[src/rtl/unlock_sequencer_if.sv]
// Byte-receiver and key-comparator handshake bundle for unlock_sequencer.
// master = sequencer side, slave = UART receiver / comparator side.
`timescale 1ns/1ps

interface unlock_sequencer_if #(
    parameter int KEY_BYTES = 8
);
    logic                   rx_valid;
    logic [7:0]             rx_byte;
    logic                   rx_drop;
    logic [8*KEY_BYTES-1:0] key_word;
    logic                   cmp_start;
    logic                   cmp_done;
    logic                   cmp_match;

    modport master (
        input  rx_valid, rx_byte, cmp_done, cmp_match,
        output rx_drop, key_word, cmp_start
    );

    modport slave (
        output rx_valid, rx_byte, cmp_done, cmp_match,
        input  rx_drop, key_word, cmp_start
    );
endinterface

[src/rtl/unlock_sequencer.sv]
// Frames UART bytes into key attempts, launches comparisons, counts failures and drives the LEDs.
// Define UNLOCK_SEQUENCER_LOCKOUT_EN to build the timed lockout after MAX_FAILS consecutive failures.
`timescale 1ns/1ps

module unlock_sequencer #(
    parameter int KEY_BYTES      = 8,
    parameter int MAX_FAILS      = 3,
    parameter int LOCKOUT_CYCLES = 10000000,
    parameter int GAP_CYCLES     = 8700
) (
    input  logic                clk_10,
    input  logic                rst,
    unlock_sequencer_if.master  bus,
    output logic                led_green,
    output logic                led_red,
    output logic                locked,
    output logic [3:0]          fail_count
);

    localparam int KW = 8 * KEY_BYTES;
    localparam int BW = $clog2(KEY_BYTES + 1);
    localparam int GW = (GAP_CYCLES > 1) ? $clog2(GAP_CYCLES) : 1;
    localparam logic [BW-1:0] LAST_BYTE  = BW'(KEY_BYTES - 1);
    localparam logic [GW-1:0] GAP_RELOAD = GW'(GAP_CYCLES - 1);

    typedef enum logic [2:0] {
        IDLE,
        COLLECT,
        COMPARE,
        OPEN,
        LOCKOUT
    } state_t;

    state_t          state;
    logic [KW-1:0]   key_q;
    logic [BW-1:0]   byte_cnt;
    logic [GW-1:0]   gap_cnt;
    logic            cmp_start_q;
    logic            rx_drop_q;
    logic [3:0]      fail_inc;
    logic [KW-1:0]   key_shifted;
    logic            result_ok;

`ifdef UNLOCK_SEQUENCER_LOCKOUT_EN
    localparam int LW = (LOCKOUT_CYCLES > 1) ? $clog2(LOCKOUT_CYCLES) : 1;
    localparam logic [LW-1:0] LOCK_RELOAD = LW'(LOCKOUT_CYCLES - 1);
    logic [LW-1:0]   lock_cnt;
`else
    assign locked = 1'b0;
`endif

    assign fail_inc    = (fail_count == 4'd15) ? 4'd15 : fail_count + 4'd1;
    assign key_shifted = {key_q[KW-9:0], bus.rx_byte};
    // A result arriving while cmp_start is still high belongs to no attempt.
    assign result_ok   = bus.cmp_done && !cmp_start_q;

    assign bus.key_word  = key_q;
    assign bus.cmp_start = cmp_start_q;
    assign bus.rx_drop   = rx_drop_q;

    // NOTE: every register here is plain state (key_word included), so all are cleared
    // on reset; non-blocking assignments keep each edge reading pre-edge values.
    always_ff @(posedge clk_10) begin
        if (rst) begin
            state       <= IDLE;
            key_q       <= '0;
            byte_cnt    <= '0;
            gap_cnt     <= '0;
            cmp_start_q <= 1'b0;
            rx_drop_q   <= 1'b0;
            led_green   <= 1'b1;
            led_red     <= 1'b0;
            fail_count  <= 4'd0;
`ifdef UNLOCK_SEQUENCER_LOCKOUT_EN
            locked      <= 1'b0;
            lock_cnt    <= '0;
`endif
        end else begin
            cmp_start_q <= 1'b0;
            rx_drop_q   <= 1'b0;
            case (state)
                IDLE: begin
                    if (bus.rx_valid) begin
                        key_q    <= key_shifted;
                        byte_cnt <= BW'(1);
                        gap_cnt  <= GAP_RELOAD;
                        state    <= COLLECT;
                    end
                end
                COLLECT: begin
                    if (bus.rx_valid) begin
                        key_q   <= key_shifted;
                        gap_cnt <= GAP_RELOAD;
                        if (byte_cnt == LAST_BYTE) begin
                            byte_cnt    <= '0;
                            cmp_start_q <= 1'b1;
                            state       <= COMPARE;
                        end else begin
                            byte_cnt <= byte_cnt + BW'(1);
                        end
                    end else if (gap_cnt == '0) begin
                        // Partial attempt abandoned; it is not a failure.
                        byte_cnt <= '0;
                        state    <= IDLE;
                    end else begin
                        gap_cnt <= gap_cnt - GW'(1);
                    end
                end
                COMPARE: begin
                    rx_drop_q <= bus.rx_valid;
                    if (result_ok) begin
                        if (bus.cmp_match) begin
                            fail_count <= 4'd0;
                            led_red    <= 1'b1;
                            led_green  <= 1'b0;
                            state      <= OPEN;
                        end else begin
                            fail_count <= fail_inc;
`ifdef UNLOCK_SEQUENCER_LOCKOUT_EN
                            if (fail_inc == 4'(MAX_FAILS)) begin
                                lock_cnt <= LOCK_RELOAD;
                                locked   <= 1'b1;
                                state    <= LOCKOUT;
                            end else begin
                                state <= IDLE;
                            end
`else
                            state <= IDLE;
`endif
                        end
                    end
                end
                OPEN: begin
                    if (bus.rx_valid) begin
                        led_red   <= 1'b0;
                        led_green <= 1'b1;
                        key_q     <= key_shifted;
                        byte_cnt  <= BW'(1);
                        gap_cnt   <= GAP_RELOAD;
                        state     <= COLLECT;
                    end
                end
`ifdef UNLOCK_SEQUENCER_LOCKOUT_EN
                LOCKOUT: begin
                    rx_drop_q <= bus.rx_valid;
                    if (lock_cnt == '0) begin
                        locked     <= 1'b0;
                        fail_count <= 4'd0;
                        state      <= IDLE;
                    end else begin
                        lock_cnt <= lock_cnt - LW'(1);
                    end
                end
`endif
                default: state <= IDLE;
            endcase
        end
    end

endmodule

[src/flat_wrapper.sv]
// flat-port wrapper written by rule: the top's interface ports become plain ports
module unlock_sequencer_flat 
#(
    parameter int KEY_BYTES      = 8,
    parameter int MAX_FAILS      = 3,
    parameter int LOCKOUT_CYCLES = 10000000,
    parameter int GAP_CYCLES     = 8700
)
  (clk_10, rst, led_green, led_red, locked, fail_count, bus_rx_valid, bus_rx_byte, bus_cmp_done, bus_cmp_match, bus_rx_drop, bus_key_word, bus_cmp_start);
  unlock_sequencer_if #(.KEY_BYTES(KEY_BYTES)) bus_i ();
  input  logic clk_10;
  input  logic rst;
  output logic led_green;
  output logic led_red;
  output logic locked;
  output logic [3:0] fail_count;
  input wire logic [$bits(bus_i.rx_valid)-1:0] bus_rx_valid;
  input wire logic [$bits(bus_i.rx_byte)-1:0] bus_rx_byte;
  input wire logic [$bits(bus_i.cmp_done)-1:0] bus_cmp_done;
  input wire logic [$bits(bus_i.cmp_match)-1:0] bus_cmp_match;
  output wire logic [$bits(bus_i.rx_drop)-1:0] bus_rx_drop;
  output wire logic [$bits(bus_i.key_word)-1:0] bus_key_word;
  output wire logic [$bits(bus_i.cmp_start)-1:0] bus_cmp_start;
  assign bus_i.rx_valid = bus_rx_valid;
  assign bus_i.rx_byte = bus_rx_byte;
  assign bus_i.cmp_done = bus_cmp_done;
  assign bus_i.cmp_match = bus_cmp_match;
  assign bus_rx_drop = bus_i.rx_drop;
  assign bus_key_word = bus_i.key_word;
  assign bus_cmp_start = bus_i.cmp_start;
  unlock_sequencer #(.KEY_BYTES(KEY_BYTES), .MAX_FAILS(MAX_FAILS), .LOCKOUT_CYCLES(LOCKOUT_CYCLES), .GAP_CYCLES(GAP_CYCLES)) u_core (.clk_10(clk_10), .rst(rst), .bus(bus_i), .led_green(led_green), .led_red(led_red), .locked(locked), .fail_count(fail_count));
endmodule
[config.mk]
export PLATFORM = ihp-sg13g2
export DESIGN_NAME = unlock_sequencer_flat
export DESIGN_NICKNAME = d
export VERILOG_FILES = /design/src/rtl/unlock_sequencer_if.sv /design/src/rtl/unlock_sequencer.sv /design/src/flat_wrapper.sv
export SDC_FILE = /design/constraint.sdc
export NUM_CORES = 1
export LEC_CHECK = 0
export BUFFER_PORTS_ARGS = -buffer_cell sg13g2_buf_2
export CAP_MARGIN = 20
export CORE_MARGIN = 20
export CORE_UTILIZATION = 35
export CTS_BUF_LIST = sg13g2_buf_4 sg13g2_buf_8 sg13g2_buf_16
export DETAILED_ROUTE_END_ITERATION = 8
export PLACE_DENSITY = 0.57
export SLEW_MARGIN = 5
export SYNTH_ARGS = -nofsm -noshare
export SYNTH_HDL_FRONTEND = slang
export SYNTH_SLANG_ARGS = --single-unit
[constraint.sdc]
create_clock -name clk_10 -period 1.9 [get_ports clk_10]
set_clock_uncertainty 0.15 [all_clocks]
set_input_delay 0.095 -clock clk_10 [delete_from_list [all_inputs] [get_ports clk_10]]
set_output_delay 0.095 -clock clk_10 [all_outputs]
set_load 0.005 [all_outputs]
**After elaboration in Yosys (flattened, before gate mapping)**

Cells that the tools add are included.

- Bitwise operators: 3
- Eq/ne operators: 12
- Reductions and logical operators: 16
- Mux-type cells: 27
- Add/sub/neg operators: 3

Operator list:

| kind | count |
|---|---|
| 14-bit 2-to-1 mux | 3 |
| 14-bit one-hot mux with 2 select lines | 1 |
| 4-bit 2-to-1 mux | 6 |
| 3-bit 2-to-1 mux | 5 |
| 14-bit logical NOT | 1 |
| 14-bit by 1-bit subtractor with 14-bit output, second input constant | 1 |
| 3-bit one-hot mux with 3 select lines | 1 |
| 4-bit by 1-bit adder with 4-bit output, second input constant | 2 |
| 4-bit one-hot mux with 2 select lines | 1 |
| 4-bit AND reduction | 2 |
| 1-bit 2-to-1 mux | 7 |
| 3-bit by 2-bit equality test with 1-bit output, second input constant | 2 |
| 3-bit by 2-bit inequality test with 1-bit output, second input constant | 2 |
| 3-bit AND reduction | 2 |
| 3-bit OR reduction | 2 |
| 4-bit by 3-bit equality test with 1-bit output, second input constant | 1 |
| 4-bit equality test, second input constant | 1 |
| 2-bit by 1-bit inequality test with 1-bit output, second input constant | 2 |
| 2-bit inequality test, second input constant | 2 |
| 1-bit one-hot mux with 2 select lines | 2 |
| 2-bit AND reduction | 2 |
| 2-bit nonzero test | 2 |
| 2-bit OR reduction | 2 |
| 3-bit by 1-bit equality test with 1-bit output, second input constant | 1 |
| 6 further kinds | 8 |

- Flip-flop bits (word level): 93
- Input bits: 13
- Output and inout bits: 73
- Word-level logic and storage cells: 70

**Logic depth before layout (Yosys ltp)**

Gate-level depths: netlist (run 1).

- Word-level depth: 4
- Mapped depth: 8
- Mapped depth without buffers: 5

**Least setup slack after synthesis (run 1)**

OpenSTA, ideal clock, no wires.

- Kind: register to register
- From: reg u_core.gap_cnt[0]
- To: reg u_core.gap_cnt[8]
- Data arrival time: 1100 ps
- Library setup time: 134 ps
- Buffers on the path: 3
- Required time: 1616 ps
- Clock period less this slack: 1384 ps
- Stages on the path, launching flop included: 9
- Path slack: 516 ps
- Path through: dfrbpq_1 -> or4_1 -> buf_4 -> or4_1 -> buf_4 -> a21o_1 -> buf_4 -> o21ai_1 -> a221oi_1

- Word-level cells in the longest chain between the ends: 4
- Elaborated cells between the ends (all ways): 7
- Those cells by class: add/sub (1); eq/ne (1); mux (3); reduce/logical (2)

Ends and longest elaborated chain:

| element | RTL line | source |
|---|---|---|
| start, declared | unlock_sequencer.sv:37 | `logic [GW-1:0] gap_cnt;` |
| start signal, assigned | unlock_sequencer.sv:106 | `gap_cnt <= gap_cnt - GW'(1);` |
| 14-bit by 1-bit subtractor with 14-bit output | unlock_sequencer.sv:106 |  |
| 14-bit 2-to-1 mux | unlock_sequencer.sv:101 | `end else if (gap_cnt == '0) begin` |
| 14-bit 2-to-1 mux | unlock_sequencer.sv:91 | `if (bus.rx_valid) begin` |
| 14-bit one-hot mux with 2 select lines | unlock_sequencer.sv:81 | `case (state)` |

Several ways; a longest one is shown, not always the timed one. The select of a mux whose other input is x is not followed.
A chain may end at the register's enable or synchronous reset.

**Worst setup path in the final report (run 1)**

Ends and elaborated chain as after synthesis.

==> results of run 1 <==
[area by class of cell]
type	instances	area, sq um
fillers	1299	11200
flip-flops and latches	92	4510
repair buffers	136	1250
clock buffers	17	749
tie cells	93	675
clock inverters	4	21.8
inverters	15	81.6
multi-input cells	332	2850
[sequential cells by signal (all words and copies together) (netlist names)]
name                  count
u_core.gap_cnt           14
u_core.bus.key_word      64
u_core.bus.cmp_start      1
u_core.led_red            1
u_core.state              2
u_core.byte_cnt           4
u_core.bus.rx_drop        1
u_core.fail_count         4
u_core.led_green          1
[routing by layer]
metal   up-vias  part of all wire  track usage
Metal1     1990                 -            -
Metal5        -                 0            0
Metal4        0            0.0033            0
Metal3       13              0.47       0.0977
Metal2     1509              0.53        0.138
[cells in the mapped netlist]
| master | count | area share |
|---|---|---|
| nor2_1 | 15 | 0.014 |
| a21oi_2 | 1 | 0.0019 |
| or2_1 | 5 | 0.0058 |
| tielo | 1 | 0.00094 |
| nor2_2 | 1 | 0.0014 |
| a221oi_1 | 8 | 0.015 |
| nand2_2 | 1 | 0.0014 |
| or2_2 | 1 | 0.0014 |
| buf_4 | 5 | 0.0094 |
| buf_1 | 23 | 0.022 |
| tiehi | 1 | 0.00094 |
| or3_2 | 1 | 0.0019 |
| nand2b_1 | 3 | 0.0035 |
| nor2b_1 | 6 | 0.0070 |
| a21oi_1 | 81 | 0.095 |
| or3_1 | 2 | 0.0033 |
| xor2_1 | 1 | 0.0019 |
| a21o_1 | 1 | 0.0016 |
| o21ai_1 | 22 | 0.026 |
| mux2_1 | 1 | 0.0023 |
| nor3_1 | 10 | 0.012 |
| a22oi_1 | 2 | 0.0028 |
| nand3_1 | 5 | 0.0058 |
| or4_1 | 4 | 0.0075 |
| inv_1 | 15 | 0.011 |
| and3_1 | 1 | 0.0016 |
| nand3b_1 | 3 | 0.0049 |
| dfrbpq_1 | 92 | 0.58 |
| nand2_1 | 145 | 0.14 |
| and2_1 | 8 | 0.0094 |
| buf_2 | 2 | 0.0023 |
| buf_8 | 2 | 0.0061 |
| nor4_1 | 4 | 0.0056 |
[stage by stage]
step / cells / hold slack [ns] / total power (W) / worst slack (ns)
2_1_floorplan: 564 / 0.0255 / 0.00283 / 0.516
3_3_place_gp: 656 / 0.118 / 0.00289 / 0.435
3_5_place_dp: 656 / 0.121 / 0.00289 / 0.395
4_1_cts: 689 / 0.131 / 0.00478 / 0.372
5_1_grt: 689 / 0.149 / 0.00487 / 0.253
6_report: 689 / 0.128 / 0.00474 / 0.374
[cell families (layout without fill, tap and decap cells)]
kind of cell	count (synthesis)	count (layout)	share of synthesized area
compound gates	115	115	0.142
xor+xnor	1	1	0.00187
buf+inv	47	172	0.0498
flops	92	92	0.581
mux	1	1	0.00234
other cells	2	93	0.00187
simple gates	215	215	0.222
[final timing paths]
check | slack, ns | end | cells after the start
worst max-delay path | 0.37 | u_core.gap_cnt[8] | 5
worst min register to register | 0.13 | u_core.byte_cnt[3] | 1
worst max register to register | 0.37 | u_core.gap_cnt[8] | 5
worst min-delay path | 0.13 | u_core.byte_cnt[3] | 1
[worst reg2reg max path: stages (launching register included)]
cell	delay, ns
dfrbpq_1	0.22
or4_1	0.31
or4_1	0.30
a21o_1	0.23
o21ai_1	0.08
a221oi_1	0.11
[power breakdown]
group	switching (W)	internal (W)
clock	0.000587	0.00127
sequential	0.0000234	0.00266
combinational	0.000125	0.0000739
total	0.000736	0.00400
==> impl_results.md, run 1 <==
* Status: finished with violations
* Failing checks: max-fanout violations
* Slew Limit Fails at 0
* Top-level port count at 86
* Critical Path Start: u_core.gap_cnt[0]
* Pleak at 744 nW
* Worst-Margin Slew at 0.367 ns
* Metal3 wire len at 7030 um
* P&R area growth vs syn at 30.6%
* DRC at 0
* Crit Path Class: reg2reg
* Pin count of the biggest net entering global routing at 17
* Cell area after synthesis at 7760 sq um
* Post-CTS sizing at 0
* Die height at 189 um
* Clk Latency, worst-skew pair at 0.30 ns
* Cells along the critical path: or4_1 -> or4_1 -> a21o_1 -> o21ai_1 -> a221oi_1
* Metal2 WL at 7880 um
* Placer Congestion at 0.529
* DRT Pass-1 Iters at 4
* Critical Path RT at 1.91 ns
* Tcrit/Tclk final at 0.803
* Most frequent cells in the layout: nand2_1, dfrbpq_1, tiehi, buf_2, a21oi_1
* TritonCTS buffer count at 17
* # diodes at 0
* WL final at roughly 15000 um
* Post-route ant nets at 0
* CTS tree: built
* # setup viols final at 0
* Via total after detailed routing at 3512
* Yosys cell types at 33
* MaxCap Viol Count at 0
* Standard-cell rows at 38
* Initial DRC count at between 150 and 200
* Final HPWL DP at 11700 um
* Setup Fix Bufs, Post-CTS at 0
* Synth Register Bits at 92
* Via density per instance at 5.10
* Crit Path Max Fanout at 7
* CTS Buffer Depth at 2
* Core box area at 21300 sq um
* Crit path buf inv count at 0
* Initial Utilization at 0.364
* Share of the yosys chip area belonging to registers at 0.581
* Die W at 189 um
* Final core utilization at 0.476
* GR Util All Layers at 0.0578
* Register clock-pin slew on the reported worst setup and hold paths at 0.03 ns
* CP endpoint kind: flip-flop
* Slowest-stage cell, CP: or4_1
* VDD IR max at 9.76 mV
* Tapcell Cnt at 0
* CP Launch Type: flip-flop
* Rel. slew slack at 0.854
* Minimum clock period at 1.53 ns
* Mapped Cells at 473
* Vias in the first global route at about 3800
* Share of cells above drive strength 1 at 0.154
* Fmax at around 660 MHz
* Die area at 35700 sq um
* CP delay by family, top: simple AND/OR/NAND/NOR gates
* Global-route wire length before repair at roughly 24000 um
* GRT overflow at 0
* Post-DR wirelength/cell at 21.7 um
* Root Driver: buf_8
* Worst Hold Launch: u_core.byte_cnt[3]
* CTS H-tree depth at 4
* CP max stage delay at 0.31 ns
* Metal4 routed WL at 50 um
* Crit path DAT at 1.54 ns
* PwrDens at 467 nW/um^2
* Final setup TNS at 0 ns
* Placed Area at between 9000 and 10000 sq um
* RSZ-0062 raised after global routing: false
* Final Cell Area at 10100 sq um
* Clock Sinks at 92
* Initial antenna violation count at 0
* Cell mode on critical path: or4_1
* HP Class: reg2reg
* Yosys warns at 1
* Syn Area/Cell at 16.4 sq um
* Max-fanout violation count at 1
* Nets at 700
* Port bufs at 84
* Hold_buf cts at 12
* Endpoints failing hold at 0
* Commonest non-fill, non-tap cell in the layout: nand2_1
* Reg-to-reg startpoint: u_core.gap_cnt[0]
Power figures use the tool's default switching activity.
==> inputs of run 2 (changes only) <==
- ABC_AREA: not set -> 1
- PLACE_DENSITY: 0.57 -> 0.58
- clock period: 1.9 -> 1.6 ns (I/O delays scaled with it)
==> run 2 against run 1 <==
Net effect: the run still ends with max-fanout violations unresolved; cell area grew 1.5%; power is 57% higher; non-clock buffer count is 22 higher; via count unchanged; clock power is 22% higher; synthesized cell count is 5.5% lower; sequential cell count unchanged; register-to-register slack worse by 0.32 ns; synthesized area down 4.7%.
==> impl_results.md, run 2 <==
* Fmax at approximately 650 MHz
* Commonest non-fill, non-tap cell in the layout: buf_2
* Most frequent cells in the layout: buf_2, tiehi, dfrbpq_1, a21oi_1, inv_1
* CTS tree: built
* Hold Path Depth at 6
* Critical Path RT at ~1.6 ns
* Worst-Margin Slew at roughly 0.24 ns
* Crit Path Class: reg2reg
* Pin count of the biggest net entering global routing at 17
* RSZ-0062 raised after global routing: true
* CTS H-tree depth at 4
* Share of cells above drive strength 1 at 0.205
* Standard-cell rows at 37
* Core box area at 20300 sq um
* Most numerous cell in the Yosys netlist: dfrbpq_1
* Via total after detailed routing at 3512
* Worst flop-to-flop path endpoint: u_core.byte_cnt[0]
* Post-synth top area cell: dfrbpq_1
* Vias in the first global route at roughly 3600
* Global-route wire length before repair at 22800 um
* Final core utilization at 0.508
* Register clock-pin slew on the reported worst setup and hold paths at 0.03 ns
* Syn Area/Cell at 16.5 sq um
* Slowest-stage cell, CP: dfrbpq_2
* Post-route ant nets at 0
* Endpoints failing hold at 0
* Placed insts at ~650
* Top-level port count at 86
* Final setup TNS at 0 ns
* Slew Limit Fails at 0
* Crit path DAT at roughly 1.6 ns
* Crit path buf inv count at 1
* # setup viols final at 0
* Minimum clock period at ~1.5 ns
* Via density per instance at 5.00
* TritonCTS buffer count at 17
* Cells along the critical path: nor2_2 -> nand4_1 -> nor3_2 -> nand4_1 -> nor3_2 -> nand3_1 -> buf_1 -> nand2_2 -> nand2_2 -> nand2_1 -> a21oi_1
* Synth Register Bits at 92
* Clock Sinks at 92
* Placer Congestion at 0.533
* Crit Path Max Fanout at 4
* Main synth FF type: dfrbpq_1
* # diodes at 0
* VDD IR max at 24.9 mV
* Yosys cell types at 23
* Mapped Cells at 447
* R2r setup slk at 0.06 ns
* CP max stage delay at 0.20 ns
* Pleak at 684 nW
* Max reg flops at 64
* Tcrit/Tclk final at 0.964
* Final HPWL DP at ~11000 um
* Port bufs at 84
* Rel. slew slack at 0.904
* Initial antenna violation count at 0
* CP endpoint kind: flip-flop
* CP Launch Type: flip-flop
* PwrDens at around 720 nW/um^2
* Min-Delay Endpoint: u_core.led_green
* CTS Buffer Depth at 2
* Cell area after synthesis at 7400 sq um
* Failing checks: max-fanout violations
* Synth top cells by count: dfrbpq_1, a21oi_1, o21ai_1
* Die area at 34400 sq um
* Fillcell total at between 1000 and 1500
* Status: finished with violations
* Non-filler cells, final at 703
* DRT Pass-1 Iters at 4
* Final WS setup at 0.0578 ns
* Post-DR wirelength/cell at 21.1 um
* Hold WS at 0.0613 ns
* Nets at 703
* Die W at 185 um
* Max-fanout violation count at 1
* GR Util All Layers at 0.0587
* Yosys warns at 1
* P&R area growth vs syn at 39.2%
* Ranking of synthesized cells by area: dfrbpq_1, a21oi_1, o21ai_1
* HP Class: in2reg
* Root Driver: buf_8
* CP delay by family, top: simple AND/OR/NAND/NOR gates
* GRT overflow at 0
* R2R depth at 11
* Worst Hold Launch: bus_cmp_done
* Place WS at -0.0138 ns
* Initial DRC count at 132
* DRC at 0
* Die height at 185 um
* Share of the yosys chip area belonging to registers at 0.609
* Initial Utilization at 0.365
* Tapcell Cnt at 0
* Share of the synthesized area in the top cell type at 0.609
* MaxCap Viol Count at 0
* Reg-to-reg startpoint: u_core.gap_cnt[0]
* WL final at 14800 um
* Clk Latency, worst-skew pair at ~0.29 ns
[run 2: cell families after synthesis]
| logic type | share of synthesized area |
|---|---|
| compound gates | 0.197 |
| simple gates | 0.112 |
| flops | 0.609 |
| buf+inv | 0.0741 |
| xor+xnor | 0.00589 |
| other cells | 0.00196 |
[run 2: layer usage]
metal | wire, um | GRT usage
Metal5 | 0 | 0
Metal4 | 344 | 0
Metal3 | 6490 | 0.0952
Metal2 | 7970 | 0.145
[run 2: worst reg2reg max path, stage delays in order (launching register included)]
cell	delay (ns)
dfrbpq_2	0.20
nor2_2	0.07
nand4_1	0.14
nor3_2	0.10
nand4_1	0.15
nor3_2	0.10
nand3_1	0.13
buf_1	0.10
nand2_2	0.06
nand2_2	0.10
nand2_1	0.05
a21oi_1	0.05
[run 2: layout make-up]
cell class	instances	area (sq um)	area share
Sequential cell	92	4510	0.439
Multi-Input combinational cell	261	2390	0.232
Timing Repair Buffer	158	1510	0.147
Clock buffer	17	749	0.0728
Tie cell	93	675	0.0656
Inverter	67	376	0.0365
Clock inverter	15	81.6	0.00793
[run 2: worst max path at each step]
stage / startpoint / to / slack [ns] / cells past startpoint
floorplan: u_core.gap_cnt[0] / u_core.gap_cnt[3] / -0.07 / 10
global placement: u_core.gap_cnt[2] / u_core.gap_cnt[3] / 0.05 / 10
detailed placement: u_core.gap_cnt[2] / u_core.gap_cnt[3] / -0.01 / 10
CTS: u_core.gap_cnt[0] / u_core.byte_cnt[1] / -0.003 / 11
global route: u_core.gap_cnt[0] / u_core.byte_cnt[0] / -0.08 / 11
finish: u_core.gap_cnt[0] / u_core.byte_cnt[0] / 0.06 / 11
[run 2: metrics by stage]
stage               instance area (sq um)  power (W)
floorplan                            8070    0.00452
global placement                     9020    0.00505
detailed placement                   9020    0.00508
CTS                                 10200    0.00742
global route                        10300    0.00781
finish                              10300    0.00745
[run 2: where the power goes]
| group | switching [W] | internal, W | total, W |
|---|---|---|---|
| Sequential | 0.000184 | 0.00367 | 0.00385 |
| Clock | 0.000723 | 0.00152 | 0.00225 |
| Combinational | 0.000762 | 0.000591 | 0.00135 |
[run 2: repair_timing]
action                                  4_1_cts  5_1_grt
resized for setup                             0       23
setup buffers                                 4        5
hold endpoints to repair                     26        0
endpoints found under the setup margin        8       22
hold buffers                                 17        0
pin swaps                                     3        4
==> inputs of run 3 (changes only) <==
- CORE_MARGIN: 20 -> 25
==> run 3 against run 2 <==
Net effect: combinational power is essentially flat; cell count shrank 0.28%; power shrank 0.27%; critical endpoint is now u_core.state[0]; sequential share of layout area grew 0.26 points; die area grew 11%; count of clock-buffer cells in the layout is the same; cell area shrank 0.58%; first-iteration DRC count grew 17%; the run ends with max-fanout violations, negative setup slack unresolved; global-route usage shrank 0.67 points; critical path depth grew 1; utilization shrank 1.5 points; via count grew 0.11%.
==> impl_results.md, run 3 (synthesis gave the netlist of run 2 again) <==
* Status: finished with violations
* Failing checks: max-fanout violations, negative setup slack
* P&R area growth vs syn at 38.3%
* Final setup TNS at -0.0992 ns
* Hold Path Depth at 6
* Max reg flops at 64
* PwrDens at 726 nW/um^2
* VDD IR max at 6.56 mV
* GR Util All Layers at 0.0520
* Vias in the first global route at 3627
* Port bufs at 84
* Crit path DAT at around 1.6 ns
* Rel. slew slack at 0.896
* Minimum clock period at 1.62 ns
* Cells along the critical path: inv_1 -> nand4_1 -> nor3_2 -> nand4_1 -> nor3_2 -> nand3_1 -> buf_1 -> nand2_2 -> inv_4 -> nor2b_2 -> nor2_1 -> nor2_1
* Fillcell total at ~1200
* Most frequent cells in the layout: tiehi, buf_2, dfrbpq_1, a21oi_1, inv_1
* Crit Path Class: reg2reg
* Via density per instance at ~5.0
* CP endpoint kind: flip-flop
* RSZ-0062 raised after global routing: true
* Die area at 38200 sq um
* Commonest non-fill, non-tap cell in the layout: tiehi
* Post-route ant nets at 0
* Reg area at 4510 sq um
* R2R depth at 12
* # setup viols final at 7
* Critical Path RT at 1.62 ns
* Final Cell Area at a little over 10000 sq um
* Pleak at 719 nW
* DRC at 0
* Placed Area at 9030 sq um
* Endpoints failing hold at 0
* Clk Latency, worst-skew pair at 0.29 ns
* CP Launch Type: flip-flop
* Total power at 0.00743 W
* HP Class: in2reg
* Root Driver: buf_8
* Final HPWL DP at 11400 um
* Standard-cell rows at 38
* CP max stage delay at about 0.19 ns
* Crit Path Max Fanout at 6
* Post-DR wirelength/cell at 21.1 um
* Fmax at ~620 MHz
* CTS tree: built
* Global-route wire length before repair at roughly 23000 um
* Initial Utilization at 0.356
* Initial DRC count at 154
* TritonCTS buffer count at 17
* CTS Buffer Depth at 2
* MaxCap Viol Count at 0
* Placer Congestion at 0.508
* Share of cells above drive strength 1 at 0.200
* Tapcell Cnt at 0
* WL final at 14800 um
* Via total after detailed routing at about 3500
* Worst-Margin Slew at about 0.26 ns
* Final core utilization at 0.493
* GRT overflow at 0
* Tcrit/Tclk final at 1.01
* Nets at 701
* DRT Pass-1 Iters at 4
* Multi-input logic area at around 2400 sq um
* # diodes at 0
* Top-level port count at 86
* Pin count of the biggest net entering global routing at 17
* Max-fanout violation count at 1
* Core box area at 20800 sq um
* Slowest-stage cell, CP: dfrbpq_2
* Initial antenna violation count at 0
* Final WS setup at -0.0191 ns
* Die W at between 150 and 200 um
* CTS H-tree depth at 4
* Clock Sinks at 92
* Slew Limit Fails at 0
* Register clock-pin slew on the reported worst setup and hold paths at around 0.030 ns
* Die height at 195 um
[run 3: cell types whose count changed in the layout (fill, tap and decap cells not counted)]
cell           before  now
buf_1              43   50
buf_2              96   91
dlygate4sd3_1      17   12
buf_4               0    1
inv_1              78   79
inv_2               3    2
nor2_1             18   17
nor2_2              9   10
[run 3: per-layer routing]
metal	global-route usage	vias to the layer above	routed length, um
Metal5	0	-	0
Metal4	0	0	97
Metal3	0.0842	18	6610
Metal2	0.128	1540	8090
Metal1	-	1958	-
[run 3: metrics by stage]
step                std cells  hold WS [ns]  worst slack, ns
CTS                       690        0.0202          0.00604
finish                    701        0.0299          -0.0191
global route              701        0.0390           -0.139
floorplan                 538        0.0568          -0.0696
global placement          645         0.106           0.0644
detailed placement        645         0.113          0.00515
[run 3: area by class of cell]
type / instances / area share
multi-input cells: 261 / 0.234
flip-flops and latches: 92 / 0.441
clock inverters: 15 / 0.00798
inverters: 67 / 0.0365
tie cells: 93 / 0.0660
clock buffers: 17 / 0.0732
repair buffers: 156 / 0.141
[run 3: final timing paths]
check | from | endpoint | slack, ns
worst max register to register | u_core.gap_cnt[3] | u_core.state[0] | -0.02
worst min register to register | u_core.byte_cnt[3] | u_core.byte_cnt[3] | 0.13
worst max-delay path | u_core.gap_cnt[3] | u_core.state[0] | -0.02
worst min-delay path | bus_cmp_done | u_core.fail_count[3] | 0.03
[run 3: report_power, final]
| group | internal (W) | switching (W) | total (W) |
|---|---|---|---|
| Clock | 0.00152 | 0.000723 | 0.00225 |
| Sequential | 0.00367 | 0.000180 | 0.00385 |
| Combinational | 0.000571 | 0.000766 | 0.00134 |
| Total | 0.00576 | 0.00167 | 0.00743 |
[run 3: timing repair]
item / in CTS / in global routing
setup endpoints to repair: 7 / 23
gates resized for setup: 1 / 18
pin swaps: 3 / 7
cloned: 0 / 0
hold buffers: 12 / 0
endpoints found under the hold margin: 26 / 0
setup buffers: 1 / 11
[run 3: worst max-delay path, delay by kind of cell, from the launching register on]
kind,cells,cell delay [ns]
flip-flops,1,0.19
AND/OR/NAND/NOR,9,0.94
buffers and inverters,3,0.21
